==> config.mk <==
export PLATFORM = asap7
export DESIGN_NAME = uart_core
export DESIGN_NICKNAME = d
export VERILOG_FILES = /design/src/rtl/uart_pkg.sv /design/src/rtl/uart_majority_filter.sv /design/src/rtl/uart_core.sv
export SDC_FILE = /design/constraint.sdc
export NUM_CORES = 1
export LEC_CHECK = 0
export ABC_AREA = 1
export BUFFER_PORTS_ARGS = -buffer_cell BUFx3_ASAP7_75t_R
export CAP_MARGIN = 20
export CORE_MARGIN = 2
export CORE_UTILIZATION = 43
export CORNER = BC
export CTS_BUF_LIST = BUFx16f_ASAP7_75t_R
export CTS_CLUSTER_DIAMETER = 15
export DETAILED_ROUTE_END_ITERATION = 10
export GPL_ROUTABILITY_DRIVEN = 1
export SLEW_MARGIN = 20
export SYNTH_ARGS = -nofsm -noshare
export SYNTH_HDL_FRONTEND = slang
export SYNTH_SLANG_ARGS = --single-unit
==> constraint.sdc <==
# times in ps, capacitances in fF
create_clock -name clk -period 220 [get_ports clk]
set_input_delay 22 -clock clk [delete_from_list [all_inputs] [get_ports clk]]
set_output_delay 22 -clock clk [all_outputs]
set_load 5 [all_outputs]
==> src/rtl/uart_pkg.sv <==
// Shared types and helpers for uart_core: bit-period rounding, counter sizing, FSM state enums.
package uart_pkg;

  typedef enum logic [2:0] {TX_IDLE, TX_START, TX_DATA, TX_PARITY, TX_STOP} tx_state_t;
  typedef enum logic [2:0] {RX_IDLE, RX_START, RX_DATA, RX_PARITY, RX_STOP} rx_state_t;

  // Clock cycles per bit, rounded to nearest.
  function automatic int bit_cycles(input int clk_freq, input int baud_rate);
    return (clk_freq + baud_rate / 2) / baud_rate;
  endfunction

  function automatic int cnt_width(input int n);
    return (n < 2) ? 1 : $clog2(n);
  endfunction

  localparam int DFLT_BIT_CYC = bit_cycles(100_000_000, 921_600);
  localparam int DFLT_CNT_W   = cnt_width(DFLT_BIT_CYC);

endpackage

==> src/rtl/uart_majority_filter.sv <==
// M_TAPS-deep shift register whose registered majority value is the filtered rx line (idles high).
module uart_majority_filter #(
  parameter int M_TAPS = 3
) (
  input  logic clk,
  input  logic rst,
  input  logic din,
  output logic dout
);

  logic [M_TAPS-1:0] r_taps;
  logic              r_maj;
  logic              w_maj;

  assign w_maj = ($countones(r_taps) > (M_TAPS / 2));
  assign dout  = r_maj;

  always_ff @(posedge clk or posedge rst) begin
    if (rst) begin
      r_taps <= '1;
      r_maj  <= 1'b1;
    end else begin
      r_taps <= M_TAPS'({r_taps, din});
      r_maj  <= w_maj;
    end
  end

endmodule

==> src/rtl/uart_core.sv <==
// Full-duplex UART: ready/valid TX serialiser and majority-filtered RX deserialiser.
// Define UART_LOOPBACK_EN to feed the receiver from the tx register instead of the rx pin.
module uart_core
  import uart_pkg::*;
#(
  parameter int CLK_FREQ  = 100_000_000,
  parameter int BAUD_RATE = 921_600,
  parameter int PARITY    = 0,
  parameter int DI_WIDTH  = 8,
  parameter int DO_WIDTH  = 8,
  parameter int M_TAPS    = 3
) (
  input  logic                clk,
  input  logic                rst,
  output logic                rfd,
  input  logic [DI_WIDTH-1:0] din,
  input  logic                din_vld,
  output logic                tx,
  input  logic                rx,
  output logic [DO_WIDTH-1:0] dout,
  output logic                dout_vld,
  output logic                rx_err
);

  localparam int BIT_CYC = bit_cycles(CLK_FREQ, BAUD_RATE);
  localparam int CNT_W   = cnt_width(BIT_CYC);
  localparam int TBW     = cnt_width(DI_WIDTH);
  localparam int RBW     = cnt_width(DO_WIDTH);
  localparam logic [CNT_W-1:0] CNT_LAST = CNT_W'(BIT_CYC - 1);
  localparam logic [CNT_W-1:0] CNT_HALF = CNT_W'(BIT_CYC / 2 - 1);
  localparam logic [TBW-1:0]   TB_LAST  = TBW'(DI_WIDTH - 1);
  localparam logic [RBW-1:0]   RB_LAST  = RBW'(DO_WIDTH - 1);

  // ---------------- transmitter ----------------
  tx_state_t           r_tx_st;
  logic [CNT_W-1:0]    r_tx_cnt;
  logic [TBW-1:0]      r_tx_bit;
  logic [DI_WIDTH-1:0] r_tx_sh;
  logic                r_tx_par;
  logic                r_tx;
  logic                r_rfd;

  assign tx  = r_tx;
  assign rfd = r_rfd;

  always_ff @(posedge clk or posedge rst) begin
    if (rst) begin
      r_tx_st  <= TX_IDLE;
      r_tx_cnt <= '0;
      r_tx_bit <= '0;
      r_tx_sh  <= '0;
      r_tx_par <= 1'b0;
      r_tx     <= 1'b1;
      r_rfd    <= 1'b1;
    end else if (r_tx_st == TX_IDLE) begin
      if (din_vld) begin
        r_tx_sh  <= din;
        r_tx_par <= ^din;
        r_tx     <= 1'b0;
        r_rfd    <= 1'b0;
        r_tx_cnt <= '0;
        r_tx_bit <= '0;
        r_tx_st  <= TX_START;
      end
    end else if (r_tx_cnt != CNT_LAST) begin
      r_tx_cnt <= r_tx_cnt + 1'b1;
    end else begin
      r_tx_cnt <= '0;
      case (r_tx_st)
        TX_START: begin
          r_tx    <= r_tx_sh[0];
          r_tx_sh <= r_tx_sh >> 1;
          r_tx_st <= TX_DATA;
        end
        TX_DATA: begin
          if (r_tx_bit != TB_LAST) begin
            r_tx_bit <= r_tx_bit + 1'b1;
            r_tx     <= r_tx_sh[0];
            r_tx_sh  <= r_tx_sh >> 1;
          end else if (PARITY != 0) begin
            r_tx    <= r_tx_par;
            r_tx_st <= TX_PARITY;
          end else begin
            r_tx    <= 1'b1;
            r_tx_st <= TX_STOP;
          end
        end
        TX_PARITY: begin
          r_tx    <= 1'b1;
          r_tx_st <= TX_STOP;
        end
        default: begin
          r_rfd   <= 1'b1;
          r_tx_st <= TX_IDLE;
        end
      endcase
    end
  end

  // ---------------- receiver ----------------
  logic w_rx_in;
`ifdef UART_LOOPBACK_EN
  assign w_rx_in = r_tx;
`else
  assign w_rx_in = rx;
`endif

  logic [1:0] r_sync;
  logic       r_rf_d;
  logic       w_rf;

  always_ff @(posedge clk or posedge rst) begin
    if (rst) begin
      r_sync <= '1;
      r_rf_d <= 1'b1;
    end else begin
      r_sync <= {r_sync[0], w_rx_in};
      r_rf_d <= w_rf;
    end
  end

  uart_majority_filter #(.M_TAPS(M_TAPS)) u_filt (
    .clk  (clk),
    .rst  (rst),
    .din  (r_sync[1]),
    .dout (w_rf)
  );

  rx_state_t           r_rx_st;
  logic [CNT_W-1:0]    r_rx_cnt;
  logic [RBW-1:0]      r_rx_bit;
  logic [DO_WIDTH-1:0] r_rx_sh;
  logic                r_rx_par;
  logic [DO_WIDTH-1:0] r_dout;
  logic                r_dout_vld;
  logic                r_rx_err;
  logic                w_par_ok;

  assign w_par_ok = (PARITY == 0) || ((^r_rx_sh) == r_rx_par);
  assign dout     = r_dout;
  assign dout_vld = r_dout_vld;
  assign rx_err   = r_rx_err;

  always_ff @(posedge clk or posedge rst) begin
    if (rst) begin
      r_rx_st    <= RX_IDLE;
      r_rx_cnt   <= '0;
      r_rx_bit   <= '0;
      r_rx_sh    <= '0;
      r_rx_par   <= 1'b0;
      r_dout     <= '0;
      r_dout_vld <= 1'b0;
      r_rx_err   <= 1'b0;
    end else begin
      r_dout_vld <= 1'b0;
      r_rx_err   <= 1'b0;
      case (r_rx_st)
        RX_IDLE: begin
          if (r_rf_d && !w_rf) begin
            r_rx_cnt <= '0;
            r_rx_st  <= RX_START;
          end
        end
        RX_START: begin
          if (r_rx_cnt != CNT_HALF) begin
            r_rx_cnt <= r_rx_cnt + 1'b1;
          end else begin
            // Line back high at mid-start means a glitch, not a frame.
            r_rx_cnt <= '0;
            r_rx_bit <= '0;
            r_rx_st  <= w_rf ? RX_IDLE : RX_DATA;
          end
        end
        default: begin
          if (r_rx_cnt != CNT_LAST) begin
            r_rx_cnt <= r_rx_cnt + 1'b1;
          end else begin
            r_rx_cnt <= '0;
            case (r_rx_st)
              RX_DATA: begin
                r_rx_sh  <= {w_rf, r_rx_sh[DO_WIDTH-1:1]};
                r_rx_bit <= r_rx_bit + 1'b1;
                if (r_rx_bit == RB_LAST) r_rx_st <= (PARITY != 0) ? RX_PARITY : RX_STOP;
              end
              RX_PARITY: begin
                r_rx_par <= w_rf;
                r_rx_st  <= RX_STOP;
              end
              default: begin
                r_rx_st <= RX_IDLE;
                if (w_rf && w_par_ok) begin
                  r_dout     <= r_rx_sh;
                  r_dout_vld <= 1'b1;
                end else begin
                  r_rx_err <= 1'b1;
                end
              end
            endcase
          end
        end
      endcase
    end
  end

endmodule

# Yosys cells after proc, flatten, opt, wreduce, memory -nomap -nowiden
# Index checks and enable logic that the tools add are counted.
# totals
ff_bits	61
inputBits	12
output_inout_bits	12
elab_cells	119
# classes
addsub	6
magnitude_cmp	1
eq_ne	21
n_mux	49
n_bitwise	4
reduce_logical	21
# op_table
operator	count
3-bit two-way mux	16
7-bit two-way mux	6
32-bit by 1-bit adder with 32-bit output	1
32-bit by 2-bit > comparator with 1-bit output, second input constant	1
8-bit two-way mux	4
4-bit AND reduction	5
3-bit one-hot mux with 2 select lines	3
8-bit one-hot mux with 2 select lines	1
1-bit two-way mux	15
7-bit by 1-bit adder with 7-bit output, second input constant	2
7-bit != test, second input constant	2
7-bit one-hot mux with 2 select lines	1
3-bit by 2-bit == test with 1-bit output, second input constant	4
3-bit AND reduction	4
3-bit != test, second input constant	3
3-bit one-hot mux with 3 select lines	1
2-bit != test, second input constant	4
7-bit by 6-bit != test with 1-bit output, second input constant	1
3-bit by 1-bit adder with 3-bit output, second input constant	2
3-bit by 1-bit == test with 1-bit output, second input constant	2
3-bit logical NOT	2
2-bit nonzero test	3
2-bit by 1-bit != test with 1-bit output, second input constant	2
4-bit by 2-bit != test with 1-bit output, second input constant	1
12 further kinds	16

# Longest topological paths before layout
# Gate-level depths: netlist of run 1.
# logic_depth
word_depth	5
depth_mapped	8
ltp_nobuf	7

# By module
# From an unflattened synthesis of run 1, not the netlist that was laid out.
# unflattened
hier_cells	384
hier_area_um2	52.444
# modules_own_cells
mod	instances	cells_per_inst	area_each_um2	seq_area_each_um2
uart_core	1	372	50.316	21.608
uart_majority_filter	1	12	2.129	1.516

# Least setup slack after synthesis of run 1
# Ideal clock, no wire load.
# synth_path
path_kind	flip-flop to flip-flop
from	register r_tx_st[0]
to	register r_tx_bit[2]
setup_ps	14.9
arrival_time_ps	172.5
t_required_ps	205.1
slack_ps	32.6
stages_incl_launch_ff	8
path_buffers	2
period_less_slack_ps	187.4
cell_sequence	DFFASRHQNx1 > AND3x1 > BUFx6f > AOI21x1 > NOR2x2 > BUFx12f > NAND3x1 > NAND2x2
# synth_between
elab_chain_len	3
elab_cells_between_ends	8
classes_between	eq/ne (3); mux (1); reduce/logical (4)
# synth_rtl
element	line_no	text
start, declared	uart_core.sv:35	tx_state_t r_tx_st;
start signal, assigned	uart_core.sv:48	r_tx_st <= TX_IDLE;
start signal, assigned	uart_core.sv:63	r_tx_st <= TX_START;
start signal, assigned	uart_core.sv:73	r_tx_st <= TX_DATA;
3-bit by 2-bit == test with 1-bit output / 3-bit logical NOT (equally long branches)	uart_core.sv:69, uart_core.sv:55	
2-bit nonzero test (no source line) / 2-bit != test (equally long branches)	--	
4-bit AND reduction (no source line)	--	
end signal, assigned	uart_core.sv:77	r_tx_bit <= r_tx_bit + 1'b1;
end, declared	uart_core.sv:37	logic [TBW-1:0] r_tx_bit;
# Several ways; a longest one is shown, not always the timed one.
# A chain may end at the register's enable or synchronous reset.

# Worst setup path in the final report of run 1
# layout_path
from	register r_tx_cnt[0]
to	register r_tx_bit[2]
# layout_between
elab_chain_len	3
# layout_rtl
element	line_no	text
start, declared	uart_core.sv:36	logic [CNT_W-1:0] r_tx_cnt;
start signal, assigned	uart_core.sv:66	r_tx_cnt <= r_tx_cnt + 1'b1;
7-bit != test	uart_core.sv:65	end else if (r_tx_cnt != CNT_LAST) begin
2-bit != test (no source line)	--	
4-bit AND reduction (no source line)	--	
# Every way passes these cells.

==> impl_metrics.toml, run 1 <==
[cells_and_area]
final_common_cell = "NAND2x1"
final_cell_mix = "62 x NAND2x1, 61 x DFFASRHQNx1, 61 x TIEHIx1, 55 x INVx1, 43 x BUFx3"
utilization_pct = 53.9
multiInputGateArea_um2 = 26.3
final_nets = 494
seqCellArea_um2 = 23.1
post_route_cells_drive_above_1_share_pct = 21.8
antennaDiodeCount = 0
area_growth_pct = 20.2
fillers = 660
stdcell_count = 567

[synth]
yosysSeqAreaShare_pct = 43.1
syn_area_um2 = 53.6
syn-instance-count = 379
synth-seq-cells = 61
synth-warning-count = 1
synth_cell_types = 30
synth.avg_cell_area_um2 = 0.141

[route]
viasPerCell = 5.93
wl_per_cell_um = 1.57
postRouteAntennaNets = 0
via_count = 3363
drt-pass1-iter-count = 2
drt_iter0_markers = 30
drc = 0
wirelength_um = 892

[timing]
worstMarginPinSlew_ps = 106
timing.slew.headroom_pct = 66.8
setup_viol = 0
hold_violations = 0
period_share_pct = 89.5
rsz0062_at_grt = "no"
min_period_ps = 197
maxClockFrequency_mhz = 5080
timing.final.ws_setup_ps = 23.1
setup_tns_ps = 0
final_max_slew_viol_count = 0
fin_skew_ps = 2.77

[hold_path]
min_path_type = "in2async"

[power]
powerDensity_nw_per_um2 = 32600
p_leak_nw = 32.3
vdd.ir_drop.worst_mv = 20.3

[floorplanning]
die_w_um = 15.2
dieHeight_um = 15.2
num_rows = 40
dieArea_um2 = 230
core_um2 = 120
start_util_pct = 44.8
ioPinCount = 24

[critical_path]
setup.worst_path.class = "reg2reg"
cp-startpoint = "r_tx_cnt[0]$_DFFE_PP0P_"
cp-end-kind = "flop"
timing.rr.start = "r_tx_cnt[0]$_DFFE_PP0P_"
critPathMaxFanout = 15
start_kind = "flop"
worstPathRequired_ps = 251
crit_arrival_ps = 227

[clocking]
clk_latency_ps = 37
cts_made_buffers = 9
post-cts-setup-buffers = 0
clk_pin_slew_worst_paths_ps = 8
h-tree-depth = 3
clockBufferDepth = 2
postCtsHoldBufs = 3
cts_root_buffer = "BUFx16f"
cts_resized = 0
cts_tree = "done"
clkSinkCount = 61

[placed_design]
gp_congestion = 0.513
dp_slack_ps = 26.4
dp_cells = 548
dpl.hpwl_um = 666
port_buffers = 23

[grt]
overflow = 0
grt_max_degree = 30
grt_usage_pct = 4.96
grt_pass1_vias = 3229
grt_first_pass_wirelength_um = 1510

[flow_run]
max_cap_viol_count = 0

[status]
status = "finished, final reports clean"
[synth_stat cells]
cell,number,area (um^2)
NAND2x2,5,0.729
OR2x2,3,0.262
OAI21x1,34,3.97
BUFx2,6,0.437
XOR2x2,7,1.12
INVx4,1,0.0875
INVx3,1,0.0729
AO32x1,1,0.117
DFFASRHQNx1,61,23.1
AND3x1,12,1.05
AO21x1,8,0.700
NOR2x2,4,0.583
AOI21x1,11,1.28
BUFx12f,1,0.262
BUFx6f,2,0.292
NOR2x1,37,3.24
NOR3x1,2,0.321
NAND3x1,19,3.05
TIEHIx1,1,0.0437
OAI22x1,8,1.17
INVx2,2,0.117
BUFx3,5,0.437
OR4x1,9,0.919
NAND2x1,62,5.42
XNOR2x2,3,0.481
AO22x1,1,0.131
OA21x2,11,1.12
INVx1,55,2.41
MAJx2,1,0.131
AND2x2,6,0.525
[per-layer routing]
metal | GRT usage, % | routed length [um]
M2 | 10.8 | 361
M6 | 0 | 0
M7 | 0 | 0
M4 | 1.97 | 51
M3 | 10.2 | 465
M5 | 1.12 | 14
[state kept, by name (all words and copies together) (netlist names), 2 cells and up]
register       cells
r_rx_sh            8
r_rx_bit           3
u_filt.r_taps      3
r_tx_bit           3
dout               8
r_rx_cnt           7
r_tx_st            3
r_rx_st            3
r_tx_cnt           7
r_tx_sh            8
r_sync             2
[power breakdown]
group	internal (W)	switching (W)	leakage (nW)
logic	0.000334	0.000631	22.6
clock network	0.000380	0.000200	3.16
registers	0.000452	0.000102	6.52
total	0.00117	0.000933	32.3
[cells by family (layout without fill, tap and decap cells)]
logic type / count (synthesis) / count (layout) / synth area share [%]
xor+xnor: 10 / 10 / 2.99
compound gates: 74 / 74 / 15.8
other cells: 1 / 61 / 0.0816
buf+inv: 73 / 121 / 7.67
simple gates: 159 / 159 / 30.0
fa+ha+maj: 1 / 1 / 0.245
flops: 61 / 61 / 43.1
[worst paths after layout]
| kind | to | slack, ps | depth (start not counted) |
|---|---|---|---|
| max in group asynchronous | dout[4]$_DFFE_PP0P_ | 145 | 3 |
| min | r_tx_cnt[0]$_DFFE_PP0P_ | 8 | 2 |
| max reg2reg | r_tx_bit[2]$_DFFE_PP0P_ | 23 | 6 |
| max | r_tx_bit[2]$_DFFE_PP0P_ | 23 | 6 |
| min in group clk | r_sync[0]$_DFF_PP1_ | 8 | 3 |
| min reg2reg | u_filt.r_taps[0]$_DFF_PP1_ | 31 | 1 |
[cell type report]
type	count	share of cell area (%)
Tap cell	80	3.62
Clock buffer	9	4.48
Tie cell	61	4.14
Inverter	59	4.19
Clock inverter	7	0.634
Multi-Input combinational cell	244	40.9
Sequential cell	61	35.9
Timing Repair Buffer	46	6.18
[per-stage QoR]
step	hold slack, ps	total power (W)	cell area, um^2
3_3_place_gp	22.3	0.00152	60.9
3_5_place_dp	22.3	0.00153	60.9
4_1_cts	5.74	0.00212	64.4
5_1_grt	6.49	0.00218	64.4
6_report	7.66	0.00210	64.4
2_1_floorplan	12.0	0.00142	56.2
[worst max-delay path: stages (launching register included)]
cell	delay, ps
DFFASRHQNx1	56
NAND2x1	21
NOR2x1	13
AOI21x1	22
NOR2x2	40
NAND3x1	27
NAND2x2	7
Power figures use the tool's default switching activity.
==> run 2, diff against run 1 <==
--- a/config.mk
+++ b/config.mk
@@ -15,6 +15,8 @@
 export CTS_CLUSTER_DIAMETER = 15
 export DETAILED_ROUTE_END_ITERATION = 10
 export GPL_ROUTABILITY_DRIVEN = 1
+export RECOVER_POWER = 100
+export REMOVE_ABC_BUFFERS = 1
 export SLEW_MARGIN = 20
 export SYNTH_ARGS = -nofsm -noshare
 export SYNTH_HDL_FRONTEND = slang
==> run 2 against run 1 <==
Die area is the same; clock power is 3% higher; total power increased by 0.12%; sequential share of layout area is 0.17 points higher; setup slack got worse by 2.2 ps; wire length down 3.7%; critical path depth up 1; clock skew is 0.45 ps higher; clock-buffer cell count did not move; worst hold slack gained 0.43 ps.
==> impl_metrics.toml, run 2 (synthesis results as in run 1) <==
[status]
status = "finished, final reports clean"

[critical_path]
start_kind = "flop"
slowest_delay_ps = 53
cp-end-kind = "flop"
worstPathRequired_ps = 243
path_cells = "NAND2x2 -> INVx1 -> NAND2x1 -> AOI21x1 -> NOR2x1 -> NAND3x1 -> NAND2x1"
setup.worst_path.class = "reg2reg"
critPathMaxFanout = 8
crit_top_cell = "NAND2x1"
crit_arrival_ps = 223
cpMaxStageDelayCell = "DFFASRHQNx1"

[power]
p_leak_nw = 31.7
totalPowerFinal_w = 0.00210
vdd.ir_drop.worst_mv = 13.0
powerDensity_nw_per_um2 = 32800

[floorplanning]
core_um2 = 120
ioPinCount = 24
dieArea_um2 = 230
die_w_um = 15.2
num_rows = 40
dieHeight_um = 15.2
start_util_pct = 44.8

[cells_and_area]
fillers = 636
final_cell_mix = "62 x NAND2x1, 61 x DFFASRHQNx1, 61 x TIEHIx1, 55 x INVx1, 38 x NOR2x1"
utilization_pct = 53.6
area_growth_pct = 19.6
final_common_cell = "NAND2x1"
post_route_cells_drive_above_1_share_pct = 21.4
antennaDiodeCount = 0
final_nets = 493

[clocking]
clk_latency_ps = 37
cts_root_buffer = "BUFx16f"
cts_made_buffers = 9
clk_pin_slew_worst_paths_ps = 9
clockBufferDepth = 2
cts_resized = 0
h-tree-depth = 3
post-cts-setup-buffers = 0
cts_tree = "done"
clkSinkCount = 61
postCtsHoldBufs = 3

[timing]
min_period_ps = 199
rsz0062_at_grt = "no"
setup_tns_ps = 0
final_max_slew_viol_count = 0
timing.final.ws_setup_ps = 20.9
period_share_pct = 90.5
fin_skew_ps = 3.22
worstMarginPinSlew_ps = 241
maxClockFrequency_mhz = 5020
timing.slew.headroom_pct = 24.7
setup_viol = 0
hold_violations = 0

[placed_design]
port_buffers = 23
dp_slack_ps = 26.1
dpl.hpwl_um = 625
gp_congestion = 0.516

[flow_run]
max_cap_viol_count = 0

[route]
postRouteAntennaNets = 0
drt-pass1-iter-count = 2
wirelength_um = 859
wl_per_cell_um = 1.52
drc = 0
drt_iter0_markers = 72
via_count = 3337
viasPerCell = 5.90

[grt]
overflow = 0
grt_usage_pct = 4.75
grt_first_pass_wirelength_um = 1450
grt_pass1_vias = 3214
grt_max_degree = 36

[hold_path]
min_path_type = "in2reg"
[run 2: cell count changes in the layout (fill, tap and decap cells not counted)]
cell    previous run  this run
BUFx3             43        20
BUFx2              3        24
INVx2              8         5
INVx4              1         4
BUFx6f             0         1
NOR2x1            37        38
NOR2x2             4         3
[run 2: area by class of cell]
class	instances	area, um^2	share of cell area (%)
well taps	80	2.33	3.64
clock buffers	9	2.89	4.50
tie cells	61	2.67	4.16
clock inverters	7	0.510	0.796
repair buffers	45	3.65	5.69
multi-input cells	244	26.3	41.0
flip-flops and latches	61	23.1	36.1
inverters	59	2.68	4.18
[run 2: worst paths after layout]
kind,end,start,slack [ps],depth (start not counted)
min in group asynchronous,r_tx_cnt[6]$_DFFE_PP0P_,rst,47,2
worst max-delay path,r_rx_st[0]$_DFFE_PP0P_,r_rx_st[1]$_DFFE_PP0P_,21,7
worst min-delay path,r_sync[0]$_DFF_PP1_,rx,8,3
max in group asynchronous,dout[1]$_DFFE_PP0P_,rst,70,3
worst max register to register,r_rx_st[0]$_DFFE_PP0P_,r_rx_st[1]$_DFFE_PP0P_,21,7
worst min register to register,r_sync[1]$_DFF_PP1_,r_sync[0]$_DFF_PP1_,31,1
[run 2: stage by stage]
stage	instance area, um^2	hold WS (ps)	instances
2_1_floorplan	54.8	12.0	425
3_3_place_gp	60.9	22.3	547
3_5_place_dp	60.9	22.3	547
4_1_cts	64.5	5.43	566
5_1_grt	64.1	6.83	566
6_report	64.1	8.09	566
[run 2: layer usage]
| metal | vias to the layer above | global-route usage (%) | share of wire (%) | routed length, um |
|---|---|---|---|---|
| M6 | 0 | 0 | 0 | 0 |
| M2 | 1884 | 10.4 | 42 | 357 |
| M4 | 21 | 1.83 | 6.1 | 52 |
| M3 | 86 | 9.51 | 50 | 429 |
| M5 | 0 | 1.42 | 2.2 | 19 |
| M1 | 1346 | - | - | - |
| M7 | - | 0 | 0 | 0 |
[run 2: report_power, final]
part,switching (W),internal (W)
Combinational,0.000619,0.000328
Clock,0.000212,0.000385
Sequential,0.000105,0.000452
Total,0.000936,0.00117
[run 2: worst max-delay path: cells and delay by family (launching register included)]
| kind | cells | cell delay, ps |
|---|---|---|
| compound gates | 1 | 20 |
| buf+inv | 1 | 12 |
| flops | 1 | 53 |
| simple gates | 5 | 99 |
==> run 3, diff against run 2 <==
--- a/config.mk
+++ b/config.mk
@@ -6,7 +6,6 @@
 export NUM_CORES = 1
 export LEC_CHECK = 0
 export ABC_AREA = 1
-export BUFFER_PORTS_ARGS = -buffer_cell BUFx3_ASAP7_75t_R
 export CAP_MARGIN = 20
 export CORE_MARGIN = 2
 export CORE_UTILIZATION = 43
@@ -14,6 +13,7 @@
 export CTS_BUF_LIST = BUFx16f_ASAP7_75t_R
 export CTS_CLUSTER_DIAMETER = 15
 export DETAILED_ROUTE_END_ITERATION = 10
+export DONT_BUFFER_PORTS = 1
 export GPL_ROUTABILITY_DRIVEN = 1
 export RECOVER_POWER = 100
 export REMOVE_ABC_BUFFERS = 1
==> run 3 against run 2 <==
Total power is 0.75% lower; clock skew is 0.33 ps lower; maximum frequency is 3.6% lower; non-clock buffer count is 18 lower; combinational power is 0.8% lower; via count is 0.57% lower; critical endpoint is now r_tx_st[2]$_DFFE_PP0P_; flip-flop and latch count stayed put; first-iteration DRC count is 67% lower; clock-buffer cell count stayed put; cell area is 2.4% lower; critical path type unchanged.
==> impl_metrics.toml, run 3 (synthesis results as in run 1) <==
[status]
status = "finished, final reports clean"

[route]
viasPerCell = 6.05
via_count = 3318
wirelength_m2_um = 364
drc = 0
postRouteAntennaNets = 0
wl_m3_um = 441
wirelength_um = 887
drt-pass1-iter-count = 2
drt_iter0_markers = 24
m4_length_um = 53
wl_per_cell_um = 1.62

[floorplanning]
dieArea_um2 = 230
num_rows = 40
core_um2 = 120
ioPinCount = 24
die_w_um = 15.2
start_util_pct = 44.8
dieHeight_um = 15.2

[grt]
grt_max_degree = 29
grt_pass1_vias = 3178
grt_first_pass_wirelength_um = 1490
grt_usage_pct = 5.00
overflow = 0

[power]
p_leak_nw = 30.5
totalPowerFinal_w = 0.00209
vdd.ir_drop.worst_mv = 16.5
powerDensity_nw_per_um2 = 33300

[timing]
final_max_slew_viol_count = 0
fin_skew_ps = 2.90
worstMarginPinSlew_ps = 197
setup_viol = 0
period_share_pct = 93.9
min_period_ps = 206
maxClockFrequency_mhz = 4840
rsz0062_at_grt = "no"
hold_violations = 0
timing.slew.headroom_pct = 38.6

[clocking]
clkSinkCount = 61
clk_latency_ps = 37
clk_pin_slew_worst_paths_ps = 9
cts_made_buffers = 9
cts_tree = "done"
cts_root_buffer = "BUFx16f"
h-tree-depth = 3
clockBufferDepth = 2

[critical_path]
worstPathRequired_ps = 242
cp-end-kind = "flop"
crit_arrival_ps = 228
critPathMaxFanout = 15
start_kind = "flop"
setup.worst_path.class = "reg2reg"

[placed_design]
dpl.hpwl_um = 654
gp_congestion = 0.518
dpl-instance-area_um2 = 59.0
port_buffers = 0

[cells_and_area]
fin_area_um2 = 62.6
final_cell_mix = "63 x NAND2x1, 61 x DFFASRHQNx1, 61 x TIEHIx1, 56 x INVx1, 38 x NOR2x1"
final_nets = 475
final_common_cell = "NAND2x1"
area_growth_pct = 16.8
antennaDiodeCount = 0
post_route_cells_drive_above_1_share_pct = 17.9

[flow_run]
max_cap_viol_count = 0

[hold_path]
min_path_type = "in2reg"
-- run 3: worst max-delay path: stages, from the launching register on --
cell	delay [ps]
DFFASRHQNx1	42
AND2x2	24
NAND2x1	24
NOR2x2	25
NOR2x2	39
NOR2x1	17
AOI21x1	12
-- run 3: through the flow --
stage / setup slack, ps / hold WS (ps) / instances / utilization (%) / setup TNS, ps
after floorplan: -29.3 / 12.0 / 425 / - / -320
after global placement: 22.5 / 12.1 / 526 / 49.4 / 0
after detailed placement: 21.5 / 12.1 / 526 / 49.4 / 0
after CTS: 20.2 / 1.64 / 548 / 52.5 / 0
after global routing: 7.29 / 2.22 / 548 / 52.3 / 0
final: 13.5 / 3.24 / 548 / 52.3 / 0
-- run 3: repair_timing --
action | 4_1_cts | 5_1_grt
hold buffers | 6 | 0
setup buffers | 0 | 0
endpoints found under the hold margin | 18 | 0
resized for setup | 0 | 0
-- run 3: where the power goes --
group / internal, W / leakage (nW) / total (W) / switching [W]
combinational: 0.000323 / 20.8 / 0.000939 / 0.000616
sequential: 0.000452 / 6.52 / 0.000561 / 0.000109
clock: 0.000381 / 3.20 / 0.000585 / 0.000204
total: 0.00116 / 30.5 / 0.00209 / 0.000929
-- run 3: path summary, 6_finish.rpt --
path	startpoint	to	slack, ps	depth (start not counted)
worst max-delay path	r_tx_st[1]$_DFFE_PP0P_	r_tx_st[2]$_DFFE_PP0P_	14	6
worst min-delay path	din_vld	r_tx_cnt[3]$_DFFE_PP0P_	3	3
worst max register to register	r_tx_st[1]$_DFFE_PP0P_	r_tx_st[2]$_DFFE_PP0P_	14	6
worst min register to register	r_sync[0]$_DFF_PP1_	r_sync[1]$_DFF_PP1_	31	1
max in group asynchronous	rst	r_rx_bit[1]$_DFFE_PP0P_	94	3
min in group asynchronous	rst	r_rx_cnt[5]$_DFFE_PP0P_	36	2
-- run 3: area by class of cell --
cell class | instances | area [um^2]
tie | 61 | 2.67
clock buffer | 9 | 2.89
timing repair buffer | 27 | 2.25
fill | 655 | 57.0
inverter | 59 | 2.68
clock inverter | 7 | 0.437
multi-input combinational | 244 | 26.2
tap | 80 | 2.33
sequential | 61 | 23.1
-- run 3: routing by layer --
| metal | up-vias | part of all wire [%] | track usage, % |
|---|---|---|---|
| M2 | 1896 | 41 | 11.2 |
| M3 | 86 | 50 | 9.55 |
| M6 | 0 | 0 | 0 |
| M5 | 0 | 3.3 | 2.10 |
| M7 | - | 0 | 0 |
| M4 | 26 | 6.0 | 1.71 |
| M1 | 1310 | - | - |
